### src/rtl/gray_pkg.sv
// Shared constants and helpers for the Gray-code sequence generator.
// Provides bin2gray/gray2bin over a fixed 16-bit datapath with width masking.
package gray_pkg;

    localparam int PRESC_W    = 16;
    localparam int GRAY_MAX_W = 16;

    // Masks the result to w bits so narrower counters reuse one function.
    function automatic logic [GRAY_MAX_W-1:0] bin2gray(
        input logic [GRAY_MAX_W-1:0] v,
        input int                    w
    );
        logic [GRAY_MAX_W:0]   m;
        logic [GRAY_MAX_W-1:0] vm;
        m  = (17'd1 << w) - 17'd1;
        vm = v & m[GRAY_MAX_W-1:0];
        return vm ^ (vm >> 1);
    endfunction

    function automatic logic [GRAY_MAX_W-1:0] gray2bin(
        input logic [GRAY_MAX_W-1:0] v
    );
        logic [GRAY_MAX_W-1:0] r;
        r = v;
        for (int i = GRAY_MAX_W - 2; i >= 0; i--) begin
            r[i] = r[i+1] ^ v[i];
        end
        return r;
    endfunction

endpackage

### src/rtl/gray_step_prescaler.sv
// Step prescaler: emits a one-cycle tick every STEP_DIV enabled cycles.
// Ports: clk, rst_n (async low), en (advance), clr (restart), tick (combinational).
module gray_step_prescaler
    import gray_pkg::*;
#(
    parameter int unsigned STEP_DIV = 1
) (
    input  logic clk,
    input  logic rst_n,
    input  logic en,
    input  logic clr,
    output logic tick
);

    localparam logic [PRESC_W-1:0] LP_LAST = PRESC_W'(STEP_DIV - 1);

    logic [PRESC_W-1:0] r_cnt;
    logic               w_last;

    assign w_last = (r_cnt == LP_LAST);
    // Tick is seen by the counter on the same edge that wraps the prescaler.
    assign tick   = en & ~clr & w_last;

    always_ff @(posedge clk or negedge rst_n) begin
        if (!rst_n) begin
            r_cnt <= '0;
        end else if (clr) begin
            r_cnt <= '0;
        end else if (en) begin
            if (w_last) begin
                r_cnt <= '0;
            end else begin
                r_cnt <= r_cnt + PRESC_W'(1);
            end
        end
    end

endmodule

### src/rtl/gray_sequence_generator.sv
// Up/down binary counter with a same-edge registered Gray image (g == gray(b)).
// Ports: clk, rst_n, en, up_dn, clr, load, load_val -> b, g, step, tc pulses.
module gray_sequence_generator
    import gray_pkg::*;
#(
    parameter int WIDTH    = 4,
    parameter int STEP_DIV = 1
) (
    input  logic             clk,
    input  logic             rst_n,
    input  logic             en,
    input  logic             up_dn,
    input  logic             clr,
    input  logic             load,
    input  logic [WIDTH-1:0] load_val,
    output logic [WIDTH-1:0] b,
    output logic [WIDTH-1:0] g,
    output logic             step,
    output logic             tc
);

    logic [WIDTH-1:0] r_b;
    logic [WIDTH-1:0] r_g;
    logic             r_step;
    logic             r_tc;

    logic             w_tick;
    logic             w_wrap;
    logic [WIDTH-1:0] w_b_next;
    logic [WIDTH-1:0] w_src;
    logic [WIDTH-1:0] w_g_src;

    gray_step_prescaler #(
        .STEP_DIV (STEP_DIV)
    ) u_presc (
        .clk   (clk),
        .rst_n (rst_n),
        .en    (en),
        .clr   (clr | load),
        .tick  (w_tick)
    );

    always_comb begin
        w_b_next = up_dn ? (r_b + WIDTH'(1)) : (r_b - WIDTH'(1));
        w_wrap   = up_dn ? (&r_b) : (~|r_b);
        // Load and step share one Gray encoder; load wins when both apply.
        w_src    = load ? load_val : w_b_next;
        w_g_src  = WIDTH'(bin2gray(GRAY_MAX_W'(w_src), WIDTH));
    end

    always_ff @(posedge clk or negedge rst_n) begin
        if (!rst_n) begin
            r_b    <= '0;
            r_g    <= '0;
            r_step <= 1'b0;
            r_tc   <= 1'b0;
        end else if (clr) begin
            r_b    <= '0;
            r_g    <= '0;
            r_step <= 1'b0;
            r_tc   <= 1'b0;
        end else if (load) begin
            r_b    <= load_val;
            r_g    <= w_g_src;
            r_step <= 1'b0;
            r_tc   <= 1'b0;
        end else if (w_tick) begin
            r_b    <= w_b_next;
            r_g    <= w_g_src;
            r_step <= 1'b1;
            r_tc   <= w_wrap;
        end else begin
            r_step <= 1'b0;
            r_tc   <= 1'b0;
        end
    end

    assign b    = r_b;
    assign g    = r_g;
    assign step = r_step;
    assign tc   = r_tc;

endmodule
### config.mk
export PLATFORM = asap7
export DESIGN_NAME = gray_sequence_generator
export DESIGN_NICKNAME = d
export VERILOG_FILES = /design/src/rtl/gray_pkg.sv /design/src/rtl/gray_step_prescaler.sv /design/src/rtl/gray_sequence_generator.sv
export SDC_FILE = /design/constraint.sdc
export NUM_CORES = 1
export LEC_CHECK = 0
export CORE_MARGIN = 1.5
export CORE_UTILIZATION = 56
export CORNER = TC
export CTS_CLUSTER_SIZE = 40
export DETAILED_ROUTE_END_ITERATION = 8
export DONT_BUFFER_PORTS = 1
export HOLD_SLACK_MARGIN = 5.0
export MAX_ROUTING_LAYER = M5
export PLACE_DENSITY = 0.8
export SYNTH_ARGS = -nofsm -noshare
export SYNTH_HDL_FRONTEND = slang
export SYNTH_SLANG_ARGS = --single-unit
### constraint.sdc
# times in ps, capacitances in fF
create_clock -name clk -period 340 [get_ports clk]
set_clock_uncertainty 5 [all_clocks]
set_input_delay 0 -clock clk [delete_from_list [all_inputs] [get_ports clk]]
set_output_delay 0 -clock clk [all_outputs]
set_load 1 [all_outputs]
==> flow_summary.json, run 1 <==
{
  "outcome": "finished clean",
  "powerDensity_nw_per_um2": 5653,
  "max_cap_violations": 0,
  "syn_to_final_growth_pct": 26.41,
  "wl_per_cell_um": 1.506,
  "hp-class": "in2reg",
  "place_congestion": 0.5170,
  "initial_core_util_pct": 58.08,
  "end_kind": "register",
  "h-tree-depth": 1,
  "drt_wl_total_um": 375,
  "cp_max_fo": 3,
  "seq_area_um2": 9.477,
  "ir_worst_vdd_mv": 2.428,
  "die_x_um": 9.103,
  "drtAntennaViolNets": 0,
  "die_h_um": 9.103,
  "first_iter_violations": 55,
  "yosysWarnings": 1,
  "cp_slowest_cell": "DFFASRHQNx1",
  "dieArea_um2": 82.86,
  "clock_sinks": 25,
  "avgSynthCellArea_um2": 0.1480,
  "drive_gt1_share_pct": 40.49,
  "worst-path-buf-inv": 0,
  "grt_max_degree": 26,
  "grt.total_usage_pct": 7.708,
  "hold_ws_ps": 7.500,
  "vias": 1510,
  "cts_tree": "built",
  "crit_type": "reg2reg",
  "fin_ws_ps": 5.470,
  "clk_latency_ps": 49,
  "setup_viol": 0,
  "drv_slew": 0,
  "ioPinCount": 20,
  "nets": 217,
  "ys_ff_latch": 25,
  "grt_overflow_total": 0,
  "p_leak_nw": 19.66,
  "finalCritPeriodShare_pct": 98.39,
  "crit_family": "simple AND/OR/NAND/NOR gates",
  "drc": 0,
  "required_ps": 370,
  "syn_area_um2": 20.86,
  "dp_hpwl_um": 256.8,
  "hold_viol_final": 0,
  "finalSetupTns_ps": 0,
  "crit_chain": "OR4x1, OR4x1, OR5x1, OR5x1, XOR2x2, AND2x2",
  "io_buffers": 0,
  "period_needed_ps": 334.5,
  "tightestPinTransition_ps": 106.3,
  "clk_pin_slew_ps": 41,
  "dr.pass1.iters": 4,
  "critPathLaunchType": "register",
  "numCtsBuffers": 3,
  "most-common-layout-cells": "37 x BUFx2, 25 x DFFASRHQNx1, 25 x TIEHIx1",
  "rsz0062_at_grt": "true",
  "core_um2": 35.93,
  "cp.arrival_ps": 365,
  "vias_per_cell": 6.064,
  "max_freq_mhz": 2989,
  "yosysSeqAreaShare_pct": 45.42,
  "grt_pass1_wl_um": 632,
  "ys_types": 23,
  "cts_root_buf": "BUFx2",
  "first_global_vias": 1415,
  "antenna_cells": 0,
  "multi_input_area_um2": 10.34,
  "fill_cells": 175,
  "max_stage_delay_ps": 68,
  "slew_headroom_pct": 66.77,
  "dp_slack_ps": 12.96,
  "cts_buffer_depth": 2,
  "mostFrequentLayoutCell": "BUFx2",
  "syn_inst": 141,
  "rows": 22
}
[stage by stage]
| step | utilization (%) | area [um^2] | total power [mW] | std cells |
|---|---|---|---|---|
| after floorplan | - | 21.91 | 0.09108 | 165 |
| after CTS | 73.13 | 26.27 | 0.1489 | 248 |
| after detailed placement | 65.06 | 23.37 | 0.09228 | 210 |
| final | 73.42 | 26.38 | 0.1491 | 249 |
| after global routing | 73.42 | 26.38 | 0.1541 | 249 |
| after global placement | 65.06 | 23.37 | 0.09152 | 210 |
[worst register-to-register path: stages (launching register included)]
cell	delay, ps
DFFASRHQNx1	68
OR4x1	45
OR4x1	46
OR5x1	51
OR5x1	52
XOR2x2	35
AND2x2	19
[cells in the mapped netlist]
library cell | count | area share [%]
DFFASRHQNx1 | 25 | 45
INVx1 | 13 | 2.7
AND2x2 | 12 | 5.0
OR3x1 | 10 | 4.2
NAND2x1 | 9 | 3.8
XOR2x2 | 8 | 6.1
AND3x1 | 7 | 2.9
OAI21x1 | 7 | 3.9
BUFx2 | 6 | 2.1
XNOR2x2 | 6 | 4.6
AND4x1 | 5 | 2.4
OR2x2 | 5 | 2.1
OR4x1 | 5 | 2.4
NOR2x1 | 4 | 1.7
OR5x1 | 4 | 2.2
AO21x1 | 3 | 1.3
OA21x2 | 3 | 1.5
OAI22x1 | 3 | 2.1
OA211x2 | 2 | 1.1
AND5x1 | 1 | 0.56
AOI21x1 | 1 | 0.56
FAx1 | 1 | 0.98
TIEHIx1 | 1 | 0.21
[final cells by class]
cell class | count | area share (%)
clock buffer | 4 | 1.603
inverter | 13 | 2.211
tie | 25 | 4.146
timing repair buffer | 42 | 12.05
multi-input combinational | 96 | 39.19
sequential | 25 | 35.93
tap | 44 | 4.865
[timing repair]
action	4_1_cts	5_1_grt
endpoints found under the setup margin	0	3
hold buffers	34	0
setup buffers	0	1
endpoints found under the hold margin	50	0
resized for setup	0	1
[sequential cells by signal, summed over array words and instances (netlist names)]
| name | cells |
|---|---|
| u_presc.r_cnt | 16 |
| b | 4 |
| g | 3 |
| step | 1 |
| tc | 1 |
[report_power, final]
group          internal (mW)  switching, mW  total (mW)
logic                 0.0209         0.0218      0.0427
registers             0.0561        0.00383      0.0599
clock network         0.0215         0.0250      0.0465
total                 0.0985         0.0506       0.149
[routing by layer]
layer  up-vias  track usage (%)  wire [um]
M7           -                -          0
M6           0                -          0
M5           0            2.015         12
M4          21            1.122         27
M3          83            12.19        197
M2         827            13.41        137
M1         579                -          -
[worst paths after layout]
path                                                    from  depth (start not counted)                       endpoint  slack [ps]
max in group asynchronous                              rst_n                          5   u_presc.r_cnt[3]$_DFFE_PN0P_         281
worst max register to register  u_presc.r_cnt[3]$_DFFE_PN0P_                          6  u_presc.r_cnt[14]$_DFFE_PN0P_           5
worst max-delay path            u_presc.r_cnt[3]$_DFFE_PN0P_                          6  u_presc.r_cnt[14]$_DFFE_PN0P_           5
min in group asynchronous                              rst_n                          5  u_presc.r_cnt[14]$_DFFE_PN0P_          18
worst min register to register              g[0]$_DFFE_PN0P_                          1               g[0]$_DFFE_PN0P_          49
worst min-delay path                                   up_dn                          5               g[1]$_DFFE_PN0P_           8
[kinds of logic after synthesis]
logic type	after synthesis	share of synthesized area (%)
other	1	0.2096
xor gates and xnor gates	14	10.76
buffers and inverters	19	4.822
AOI/OAI and AO/OA	19	10.41
DFF	25	45.42
adders and majority gates	1	0.9783
and+or+nand+nor	62	27.39
(Power assumes the default switching activity.)
==> run 2: changes to the inputs <==
--- a/config.mk
+++ b/config.mk
@@ -6,14 +6,15 @@
 export NUM_CORES = 1
 export LEC_CHECK = 0
 export CORE_MARGIN = 1.5
-export CORE_UTILIZATION = 56
+export CORE_UTILIZATION = 62
 export CORNER = TC
 export CTS_CLUSTER_SIZE = 40
 export DETAILED_ROUTE_END_ITERATION = 8
 export DONT_BUFFER_PORTS = 1
 export HOLD_SLACK_MARGIN = 5.0
 export MAX_ROUTING_LAYER = M5
-export PLACE_DENSITY = 0.8
+export PLACE_DENSITY = 0.83
+export SETUP_SLACK_MARGIN = 50.0
 export SYNTH_ARGS = -nofsm -noshare
 export SYNTH_HDL_FRONTEND = slang
 export SYNTH_SLANG_ARGS = --single-unit
==> constraint.sdc (replaced) <==
# times in ps, capacitances in fF
create_clock -name clk -period 410 [get_ports clk]
set_clock_uncertainty 5 [all_clocks]
set_input_delay 0 -clock clk [delete_from_list [all_inputs] [get_ports clk]]
set_output_delay 0 -clock clk [all_outputs]
set_load 2 [all_outputs]
==> run 2 against run 1 <==
Against the previous run: flip-flop and latch count did not move; register-to-register slack improved by 53 ps; hold slack improved by 3.7 ps; utilization rose by 6.0 points; worst setup slack improved by 53 ps; die area fell by 6.5%; routed wire length rose by 5.1%; critical path type unchanged; largest power group unchanged.
==> flow_summary.json, run 2 (synthesized netlist as in run 1, its figures left out) <==
{
  "outcome": "finished clean",
  "fin_area_um2": 26.01,
  "max_freq_mhz": 2843,
  "period_needed_ps": 351.7,
  "stdcell_count": 245,
  "rsz0062_at_grt": "false",
  "first_iter_violations": 48,
  "clock_sinks": 25,
  "drv_slew": 0,
  "drt_wl_total_um": 394,
  "rows": 21,
  "core_um2": 32.76,
  "finalSetupTns_ps": 0,
  "clk_latency_ps": 49,
  "postPlaceCellArea_um2": 22.70,
  "hp-class": "in2reg",
  "mostFrequentLayoutCell": "BUFx2",
  "largest_register": "u_presc.r_cnt",
  "grt_max_degree": 26,
  "cts_tree": "built",
  "m2_usage_pct": 13.89,
  "wl_per_cell_um": 1.608,
  "required_ps": 439,
  "setup_viol": 0,
  "grt_overflow_total": 0,
  "first_global_vias": 1416,
  "grt_util_m4_pct": 1.543,
  "hold_viol_final": 0,
  "largest_reg_flops": 16,
  "die_x_um": 8.800,
  "antenna_cells": 0,
  "dp.cells": 201,
  "io_buffers": 0,
  "syn_to_final_growth_pct": 24.67,
  "grt.total_usage_pct": 8.615,
  "tightestPinTransition_ps": 106.8,
  "slew_headroom_pct": 66.63,
  "vias_per_cell": 6.176,
  "h-tree-depth": 1,
  "place_congestion": 0.5064,
  "powerDensity_nw_per_um2": 4544,
  "numCtsBuffers": 3,
  "p_leak_nw": 18.98,
  "clk_pin_slew_ps": 38,
  "critPathLaunchType": "register",
  "nets": 215,
  "cp.arrival_ps": 381,
  "crit_type": "reg2reg",
  "ir_worst_vdd_mv": 3.679,
  "cp_max_fo": 5,
  "end_kind": "register",
  "top_usage_layer": "M3",
  "grt_pass1_wl_um": 664,
  "most-common-layout-cells": "38 x BUFx2, 25 x DFFASRHQNx1, 25 x TIEHIx1",
  "dp_hpwl_um": 247.2,
  "cts_buffer_depth": 2,
  "finalCritPeriodShare_pct": 85.79,
  "vias": 1513,
  "drc": 0,
  "max_cap_violations": 0,
  "ioPinCount": 20,
  "drive_gt1_share_pct": 39.90,
  "gr-usage-m3_pct": 13.96,
  "cts_root_buf": "BUFx2",
  "initial_core_util_pct": 63.69,
  "dr.pass1.iters": 2,
  "dieArea_um2": 77.44,
  "drtAntennaViolNets": 0,
  "die_h_um": 8.800
}
[run 2: repair_timing]
action / in CTS / in global routing
cloned: 0 / 0
hold endpoints to repair: 50 / 0
setup buffers: 5 / 1
hold buffers: 34 / 0
setup endpoints to repair: 1 / 4
pin swaps: 1 / 0
gates resized for setup: 0 / 1
[run 2: area by class of cell]
cell class / count / area, um^2
repair buffers: 40 / 3.003
fillers: 139 / 6.751
well taps: 42 / 1.225
multi-input cells: 96 / 10.34
clock buffers: 4 / 0.2916
flip-flops and latches: 25 / 9.477
tie cells: 25 / 1.094
inverters: 13 / 0.5832
[run 2: path summary, 6_finish.rpt]
kind	to	cells past startpoint	start	slack (ps)
worst max register to register	u_presc.r_cnt[14]$_DFFE_PN0P_	6	u_presc.r_cnt[3]$_DFFE_PN0P_	58
max in group asynchronous	u_presc.r_cnt[4]$_DFFE_PN0P_	5	rst_n	351
worst min register to register	g[2]$_DFFE_PN0P_	1	g[2]$_DFFE_PN0P_	51
worst min-delay path	b[2]$_DFFE_PN0P_	6	load_val[2]	11
worst max-delay path	u_presc.r_cnt[14]$_DFFE_PN0P_	6	u_presc.r_cnt[3]$_DFFE_PN0P_	58
min in group asynchronous	u_presc.r_cnt[14]$_DFFE_PN0P_	5	rst_n	21
[run 2: report_power, final]
group / internal, mW / switching, mW
combinational: 0.0187 / 0.0200
sequential: 0.0465 / 0.00306
clock: 0.00999 / 0.0199
total: 0.0752 / 0.0430
[run 2: per-layer routing]
metal  share of wire, %  wire length [um]
M2                   33               129
M3                   52               203
M4                   11                43
M5                  4.3                17
M6                    0                 0
M7                    0                 0
[run 2: through the flow]
step	utilization (%)	worst slack (ps)	total power, mW	hold WS (ps)
after floorplan	-	51.58	0.07687	-26.16
after global placement	69.29	44.65	0.07692	-25.66
after detailed placement	69.29	36.79	0.07753	-25.62
after CTS	79.08	60.09	0.1177	8.358
after global routing	79.39	52.46	0.1235	9.530
final	79.39	58.25	0.1182	11.21
[run 2: critical path: stages (launching register included)]
cell and delay, ps:
DFFASRHQNx1 69, OR4x1 45, OR4x1 51, OR5x1 60, OR5x1 52, XOR2x2 35, AND2x2 19
